==> src/rtl/mem_port_arbiter.sv <==
// Arbitrates fetch and data ports onto one single-port synchronous memory (1-cycle read latency).
// Define MEM_ARB_STARVE_GUARD_EN to build the fetch starvation guard; otherwise data priority is absolute.
module mem_port_arbiter #(
  parameter int unsigned ADDR_W       = 32,
  parameter int unsigned DATA_W       = 32,
  parameter int unsigned STARVE_LIMIT = 4
) (
  input  logic                clk,
  input  logic                rst_n,
  input  logic                i_req,
  input  logic [ADDR_W-1:0]   i_addr,
  output logic                i_gnt,
  output logic                i_rvalid,
  output logic [DATA_W-1:0]   i_rdata,
  input  logic                d_req,
  input  logic                d_we,
  input  logic [ADDR_W-1:0]   d_addr,
  input  logic [DATA_W-1:0]   d_wdata,
  input  logic [DATA_W/8-1:0] d_mask,
  output logic                d_gnt,
  output logic                d_rvalid,
  output logic [DATA_W-1:0]   d_rdata,
  output logic [ADDR_W-1:0]   mem_addr,
  output logic                mem_ren,
  output logic                mem_wen,
  output logic [DATA_W-1:0]   mem_wdata,
  output logic [DATA_W/8-1:0] mem_mask,
  input  logic [DATA_W-1:0]   mem_rdata
);

  typedef enum logic [1:0] {
    IDLE   = 2'd0,
    RESP_I = 2'd1,
    RESP_D = 2'd2
  } resp_e;

  resp_e resp_q, resp_d;
  logic  fetch_win;

`ifdef MEM_ARB_STARVE_GUARD_EN
  localparam logic [3:0] LIMIT = 4'(STARVE_LIMIT);

  logic [3:0] starve_q, starve_d;
  logic       starved;

  assign starved   = (starve_q == LIMIT);
  assign fetch_win = i_req && (!d_req || starved);

  always_comb begin
    starve_d = '0;
    if (i_req && !i_gnt) begin
      starve_d = starved ? starve_q : starve_q + 4'd1;
    end
  end

  always_ff @(posedge clk or negedge rst_n) begin
    if (!rst_n) begin
      starve_q <= '0;
    end else begin
      starve_q <= starve_d;
    end
  end
`else
  assign fetch_win = i_req && !d_req;
`endif

  // Grants are gated by rst_n so nothing is issued while reset is held.
  always_comb begin
    i_gnt     = 1'b0;
    d_gnt     = 1'b0;
    mem_ren   = 1'b0;
    mem_wen   = 1'b0;
    mem_addr  = d_addr;
    mem_wdata = d_wdata;
    mem_mask  = '0;
    resp_d    = IDLE;
    if (rst_n) begin
      if (fetch_win) begin
        i_gnt    = 1'b1;
        mem_ren  = 1'b1;
        mem_addr = i_addr;
        resp_d   = RESP_I;
      end else if (d_req) begin
        d_gnt = 1'b1;
        if (d_we) begin
          mem_wen  = 1'b1;
          mem_mask = d_mask;
        end else begin
          mem_ren = 1'b1;
          resp_d  = RESP_D;
        end
      end
    end
  end

  always_ff @(posedge clk or negedge rst_n) begin
    if (!rst_n) begin
      resp_q <= IDLE;
    end else begin
      resp_q <= resp_d;
    end
  end

  assign i_rvalid = (resp_q == RESP_I);
  assign d_rvalid = (resp_q == RESP_D);
  assign i_rdata  = mem_rdata;
  assign d_rdata  = mem_rdata;

endmodule

==> config.mk <==
export PLATFORM = ihp-sg13g2
export DESIGN_NAME = mem_port_arbiter
export DESIGN_NICKNAME = d
export VERILOG_FILES = /design/src/rtl/mem_port_arbiter.sv
export SDC_FILE = /design/constraint.sdc
export NUM_CORES = 1
export LEC_CHECK = 0
export BUFFER_PORTS_ARGS = -buffer_cell sg13g2_buf_4
export CORE_MARGIN = 25
export CORE_UTILIZATION = 23
export DETAILED_ROUTE_END_ITERATION = 10
export PLACE_DENSITY = 0.92
export SETUP_SLACK_MARGIN = 0.2
export SLEW_MARGIN = 25
export SYNTH_ARGS = -nofsm -noshare
export SYNTH_HDL_FRONTEND = slang
export SYNTH_SLANG_ARGS = --single-unit
==> constraint.sdc <==
create_clock -name clk -period 0.8 [get_ports clk]
set_input_delay 0.08 -clock clk [delete_from_list [all_inputs] [get_ports clk]]
set_output_delay 0.08 -clock clk [all_outputs]
set_load 0.005 [all_outputs]
==> results of run 1 <==
==> metrics by stage <==
stage	util	setup TNS (ns)
floorplan	-	0
global placement	0.395	0
detailed placement	0.395	-0.158
CTS	0.422	-0.624
global route	0.431	-1.96
finish	0.431	-0.812
==> worst max-delay path, stage by stage <==
cell and delay, ns:
buf_4 0.07, nand3b_1 0.13, buf_4 0.15, buf_8 0.09, mux2_1 0.15, buf_4 0.10
==> area by class of cell <==
| cell class | count | area (sq um) |
|---|---|---|
| Timing Repair Buffer | 125 | 1950 |
| Fill cell | 371 | 3730 |
| Sequential cell | 2 | 102 |
| Clock buffer | 3 | 43.5 |
| Multi-Input combinational cell | 45 | 715 |
| Inverter | 2 | 16.3 |
==> Yosys cell counts <==
| master | count |
|---|---|
| buf_8 | 3 |
| mux2_1 | 32 |
| a21oi_1 | 1 |
| buf_1 | 96 |
| and3_1 | 1 |
| nand2b_1 | 2 |
| and2_1 | 5 |
| inv_1 | 2 |
| buf_4 | 1 |
| nor2b_1 | 3 |
| dfrbpq_1 | 2 |
| nand3b_1 | 1 |
==> cells in the final DEF (no fill, tap or decap) <==
cell type / Yosys / final
buf_2: 0 / 1
mux2_1: 32 / 32
inv_1: 2 / 1
nor2b_1: 3 / 1
dfrbpq_2: 0 / 2
buf_4: 1 / 108
buf_8: 3 / 17
nor2b_2: 0 / 2
and3_2: 0 / 1
a21oi_1: 1 / 1
nand3b_1: 1 / 1
nand2b_1: 2 / 2
buf_1: 96 / 2
and2_1: 5 / 4
inv_4: 0 / 1
and2_2: 0 / 1
==> worst max-delay path by stage <==
stage,start,endpoint,slack (ns)
CTS,d_req,mem_addr[3],-0.05
floorplan,d_req,mem_addr[10],0.22
global route,i_req,mem_addr[9],-0.09
finish,i_req,mem_addr[31],-0.05
global placement,d_req,mem_addr[11],0.01
detailed placement,d_req,mem_addr[3],-0.02
==> layer usage <==
layer | global-route usage | vias to the layer above | wire [um]
Metal1 | - | 439 | -
Metal2 | 0.127 | 449 | 3780
Metal3 | 0.100 | 37 | 3900
Metal4 | 0.00494 | 0 | 133
Metal5 | 0 | - | 0
==> repair_timing <==
action | in CTS | in global routing
pin swaps | 0 | 5
setup endpoints to repair | 40 | 42
cloned | 0 | 0
setup buffers | 2 | 1
resized for setup | 17 | 10
==> cell families (layout without fill, tap and decap cells) <==
| family | count (synthesis) | in the layout |
|---|---|---|
| compound gates | 1 | 1 |
| buf+inv | 102 | 130 |
| flops | 2 | 2 |
| mux | 32 | 32 |
| simple gates | 12 | 12 |
==> report_power, final <==
part | total, mW | internal (mW) | switching, mW
Combinational | 0.564 | 0.411 | 0.152
Clock | 0.172 | 0.135 | 0.0359
Sequential | 0.143 | 0.141 | 0.00138
==> flow_summary.ini, run 1 <==
[status]
outcome = complete, but fails checks
violations = negative setup slack

[setup_path]
crit_required_ns = 0.72
cp-end-kind = output pin
cp.arrival_ns = 0.77
worstSetupPathType = in -> out
worstPathMaxFanout = 8
start_kind = primary input

[clock_network]
cts_buffer_depth = 2
cts_tree = done
cts_root_buf = buf_4
clk_pin_slew_ns = 0.02
cts-htree-levels = 1
cts_made_buffers = 3
cts.sinks = 2
cts_hold_buf = 0

[pwr]
ir_worst_vdd_mv = 3.67
p_per_area_mw_per_mm2 = 311
total_power_uw = 878
power_leakage_nw = 277

[global_routing]
grt_pass1_wl_um = 10300
grt_max_degree = 9
overflow = 0
grt_antenna_before_repair = 0
grt_usage = 0.0574
grt_pass1_vias = 1072

[die]
die_area_sq_mm = 0.0178
coreArea_sq_mm = 0.00655
num_io_pins = 275
chipWidth_um = 133
rows = 21
initial_utilization = 0.244
nWellTaps = 0
die_height_um = 133

[logic_synthesis]
synthXorXnorAreaFrac = 0
synth_cell_types = 12
yosysSeqAreaShare = 0.0614
avgSynthCellArea_sq_um = 10.7
synth-compound-area-share = 0.00568
syn_inst = 149
synth_nets = 286
yosys.area.top_type = buf_1
yosysWarnings = 1
yosysTopAreaCellShare = 0.436
yosys_register_bits = 2
synth-simple-area-share = 0.0727
synth_comb_area_leader = buffers and inverters
synth_area_sq_mm = 0.00160
synth_mux_area_frac = 0.364
synthTopCellsByArea = buf_1 44%, mux2_1 36%, dfrbpq_1 6.1%

[placement]
dp_slack_ns = -0.0241
place.gp.congestion = 0.631
place_inst = 171
numPortBuffers = 114
dpl_cell_area_sq_mm = 0.00259
dp_hpwl_um = 6590

[run]
maxCapViolCount = 0

[min_path]
hp-class = in -> reg
min_from = d_we
hold_end = resp_q[1]
hold_depth = 2

[cells_and_area]
post-route-cell-area_sq_mm = 0.00283
largest-register = resp_q
drive_gt1_frac = 0.751
top_regs = resp_q (2)
fin_cells = 177
largest_reg_flops = 2
nNetsFinal = 316
antennaDiodeCount = 0
syn_to_final_growth_pct = 76.9

[drt]
drt_pre_antenna_iters = 3
avgRoutedWirePerCell_um = 44.1
route.vias.total = 925
ant_nets = 0
via_per_inst = 5.23
finalWirelength_um = 7810
drc = 0
drtIter0Drc = 52

[sta]
rsz0062_at_grt = true
maxSlewViolCount = 0
setup_ws_ns = -0.0506
slew_headroom = 0.954
setup_viol = 26
worst_slew_pin_slew_ns = 0.115
holdWs_ns = 0.0676
layout_min_cycle_time_ns = 0.851
max_freq_mhz = 1180
hold_violations = 0
drv_fanout = 0
timing.final.crit_share = 1.06
(Power assumes the default switching activity.)
==> run 2, diff against run 1 <==
SKIP_CTS_REPAIR_TIMING = 1   (was default)
==> run 2 against run 1 <==
The run still ends with negative setup slack unresolved. Sequential cell count unchanged. Via count decreased by 4.1%. First-iteration DRC count shrank 21%.
==> flow_summary.ini, run 2 (same netlist as run 1, synthesis figures left out) <==
[sta]
max_freq_mhz = 1140
timing.final.crit_share = 1.10
layout_min_cycle_time_ns = 0.880
worst_slew_pin_slew_ns = 0.138
hold_violations = 0
slew_headroom = 0.945
setup_viol = 28
totalNegativeSetupSlack_ns = -1.48
setup_ws_ns = -0.0800
maxSlewViolCount = 0
rsz0062_at_grt = true
drv_fanout = 0

[die]
coreArea_sq_mm = 0.00655
nWellTaps = 0
die_height_um = 133
initial_utilization = 0.244
num_io_pins = 275
rows = 21
chipWidth_um = 133
die_area_sq_mm = 0.0178

[drt]
ant_nets = 0
route.metal3.wl_um = 3830
wl_metal2_um = 3440
dr_wl_metal4_um = 153
route.vias.total = 887
drc = 0
via_per_inst = 4.96
drtIter0Drc = 41
drt_pre_antenna_iters = 4
avgRoutedWirePerCell_um = 41.5
finalWirelength_um = 7420

[setup_path]
crit_chain = buf_4 > nand3b_1 > buf_4 > buf_8 > mux2_1 > buf_4
worstSetupPathType = in -> out
max_stage_delay_ns = 0.15
cp-end-kind = output pin
crit_path_start = i_req
crit_path_end = mem_addr[3]
crit_top_cell = buf_4
crit_path_top_delay_cell = buf_4
worstPathMaxFanout = 8
crit_required_ns = 0.72
start_kind = primary input
cp.arrival_ns = 0.80

[pwr]
power_leakage_nw = 275
ir_worst_vdd_mv = 2.50
p_per_area_mw_per_mm2 = 306

[global_routing]
grt_antenna_before_repair = 0
grt_pass1_wl_um = 9460
grt_max_degree = 9
grt_usage = 0.0525
overflow = 0
grt_pass1_vias = 1032

[placement]
place_inst = 171
place.gp.congestion = 0.631
numPortBuffers = 114
dp_hpwl_um = 6590

[min_path]
hp-class = in -> reg
hold_depth = 2

[cells_and_area]
fill_cells = 376
final_common_cell = buf_4
top_regs = resp_q (2)
multiInputGateArea_sq_um = 713
syn_to_final_growth_pct = 78.5
largest-register = resp_q
antennaDiodeCount = 0
drive_gt1_frac = 0.726
fin_util = 0.435
fin_cells = 179
nNetsFinal = 318
seq_area_sq_um = 102
final_cell_mix = 113 x buf_4, 32 x mux2_1, 9 x buf_8
largest_reg_flops = 2

[run]
maxCapViolCount = 0

[status]
outcome = complete, but fails checks
violations = negative setup slack

[clock_network]
cts_root_buf = buf_4
cts-htree-levels = 1
cts_made_buffers = 3
cts_tree = done
clk_pin_slew_ns = 0.02
cts.sinks = 2
cts_buffer_depth = 2
[run 2: how the worst min path moves through the flow]
stage                    endpoint        start  slack, ns
global route            resp_q[1]         d_we       0.07
CTS                     resp_q[1]         d_we       0.06
floorplan               resp_q[1]         d_we       0.13
detailed placement  mem_wdata[20]  d_wdata[20]       0.16
finish                  resp_q[1]         d_we       0.07
global placement    mem_wdata[20]  d_wdata[20]       0.16
[run 2: through the flow]
| stage | power, mW | cell area [sq um] | setup slack, ns | hold WS [ns] |
|---|---|---|---|---|
| floorplan | 0.382 | 1600 | 0.219 | 0.133 |
| global placement | 0.634 | 2590 | 0.0147 | 0.160 |
| detailed placement | 0.650 | 2590 | -0.0241 | 0.160 |
| CTS | 0.828 | 2630 | -0.0501 | 0.0563 |
| global route | 0.911 | 2850 | -0.110 | 0.0711 |
| finish | 0.873 | 2850 | -0.0800 | 0.0732 |
[run 2: routing by layer]
layer,global-route usage,vias to the layer above,share of wire
Metal5,0,-,0
Metal4,0.00468,0,0.021
Metal3,0.0974,39,0.52
Metal2,0.109,401,0.46
Metal1,-,447,-
[run 2: report_power, final]
part / internal (mW) / total (mW) / switching (mW)
clock network: 0.136 / 0.175 / 0.0392
registers: 0.141 / 0.143 / 0.00140
logic: 0.412 / 0.556 / 0.144
[run 2: worst max-delay path, delay by kind of cell]
| kind | cells | cell delay (ns) |
|---|---|---|
| AND/OR/NAND/NOR | 1 | 0.14 |
| multiplexers | 1 | 0.15 |
| buffers and inverters | 4 | 0.42 |
[run 2: area by class of cell]
type                    count  share of cell area
multi-input cells          45               0.250
repair buffers            127               0.695
flip-flops and latches      2              0.0356
inverters                   2             0.00382
clock buffers               3              0.0153
==> run 3, diff against run 2 <==
PLACE_DENSITY = 0.9   (was 0.92)
SKIP_LAST_GASP = 1   (was default)
==> run 3 against run 2 <==
The flow still finishes with violations (negative setup slack). Die area is the same. Worst hold slack worse by 0.0093 ns. Non-clock buffer count unchanged. Cell count unchanged. Fmax is 6.2% higher. Critical path depth stayed put. Clock-buffer cell count did not move. First-iteration DRC count up 4.9%. Sequential cell count is the same. Setup slack better by 0.052 ns. Largest power group unchanged.
==> flow_summary.ini, run 3 (same netlist as run 1, synthesis figures left out) <==
[cells_and_area]
fin_util = 0.428
largest_reg_flops = 2
top_regs = resp_q (2)
antennaDiodeCount = 0
largest-register = resp_q
final_common_cell = buf_4
drive_gt1_frac = 0.726
final_cell_mix = 113 x buf_4, 32 x mux2_1, 8 x buf_8
syn_to_final_growth_pct = 75.6
nNetsFinal = 318

[pwr]
p_sw_frac = 0.207
pwr-share-comb = 0.631
p_int_uw = 680
p_per_area_mw_per_mm2 = 306
power_leakage_nw = 275
ir_worst_vdd_mv = 4.75
p_seq_frac = 0.166
pwr-share-clk = 0.203
total_power_uw = 857
power_switching_uw = 177

[placement]
numPortBuffers = 114
place.gp.congestion = 0.668
dp_slack_ns = -0.0289
dp_hpwl_um = 6600

[status]
violations = negative setup slack
outcome = complete, but fails checks

[sta]
worst_slew_pin_slew_ns = 0.131
timing.final.crit_share = 1.04
setup_ws_ns = -0.0285
layout_min_cycle_time_ns = 0.828
holdWs_ns = 0.0638
hold_violations = 0
setup_viol = 28
max_freq_mhz = 1210
totalNegativeSetupSlack_ns = -0.395
rsz0062_at_grt = true
slew_headroom = 0.948
drv_fanout = 0
maxSlewViolCount = 0

[die]
die_height_um = 133
die_area_sq_mm = 0.0178
nWellTaps = 0
num_io_pins = 275
coreArea_sq_mm = 0.00655
rows = 21
initial_utilization = 0.244
chipWidth_um = 133

[clock_network]
cts_buffer_depth = 2
cts_made_buffers = 3
cts_root_buf = buf_4
cts_tree = done
cts-htree-levels = 1
clk_pin_slew_ns = 0.02
cts.sinks = 2

[drt]
drtIter0Drc = 43
route.metal3.wl_um = 3860
route.vias.total = 890
drt_pre_antenna_iters = 4
via_per_inst = 4.97
ant_nets = 0
dr_wl_metal4_um = 136
drc = 0
wl_metal2_um = 3350
finalWirelength_um = 7340
avgRoutedWirePerCell_um = 41.0

[setup_path]
cp-end-kind = output pin
crit_path_start = d_req
start_kind = primary input
crit_path_end = mem_addr[30]
crit_required_ns = 0.72
cp.arrival_ns = 0.75
worstPathMaxFanout = 8
worstSetupPathType = in -> out

[run]
maxCapViolCount = 0

[min_path]
hp-class = in -> reg

[global_routing]
overflow = 0
grt_usage = 0.0522
grt_pass1_vias = 1031
grt_max_degree = 9
grt_antenna_before_repair = 0
grt_pass1_wl_um = 9370
## run 3: cell types whose count changed in the layout (fill, tap and decap cells not counted)
cell,previous run,this run
buf_2,0,2
a21oi_1,1,0
buf_16,3,2
dfrbpq_1,0,1
buf_8,9,8
a21oi_2,0,1
dfrbpq_2,2,1
## run 3: how the worst min path moves through the flow
stage,start,slack (ns),cells past startpoint,end
2_1_floorplan,d_we,0.13,1,resp_q[1]
3_3_place_gp,d_wdata[20],0.16,0,mem_wdata[20]
3_5_place_dp,d_wdata[20],0.16,0,mem_wdata[20]
4_1_cts,d_we,0.06,2,resp_q[1]
5_1_grt,d_we,0.07,2,resp_q[1]
6_report,d_we,0.06,2,resp_q[1]
## run 3: power by group through the flow
stage	registers [mW]	clock network (mW)	logic (mW)
floorplan	0.142	0	0.240
global placement	0.142	0	0.487
detailed placement	0.142	0	0.499
CTS	0.141	0.174	0.500
global route	0.142	0.186	0.573
finish	0.142	0.174	0.541
## run 3: per-layer routing
| metal | track usage | vias to the layer above | share of wire |
|---|---|---|---|
| Metal1 | - | 443 | - |
| Metal2 | 0.102 | 404 | 0.46 |
| Metal3 | 0.103 | 41 | 0.53 |
| Metal4 | 0.00390 | 2 | 0.019 |
| Metal5 | 0 | - | 0.00014 |
## run 3: cell type report
| type | count | area [sq um] |
|---|---|---|
| fillers | 380 | 3750 |
| repair buffers | 127 | 1930 |
| multi-input cells | 45 | 719 |
| flip-flops and latches | 2 | 99.8 |
| clock buffers | 3 | 43.5 |
| inverters | 2 | 10.9 |
## run 3: metrics by stage
step / cells / area (sq um)
3_3_place_gp: 172 / 2570
4_1_cts: 175 / 2620
6_report: 179 / 2800
2_1_floorplan: 149 / 1600
5_1_grt: 179 / 2800
3_5_place_dp: 172 / 2570
## run 3: worst max-delay path, stage by stage
cell	delay, ns
buf_16	0.06
nand3b_1	0.15
buf_8	0.13
buf_8	0.09
mux2_1	0.14
buf_4	0.09
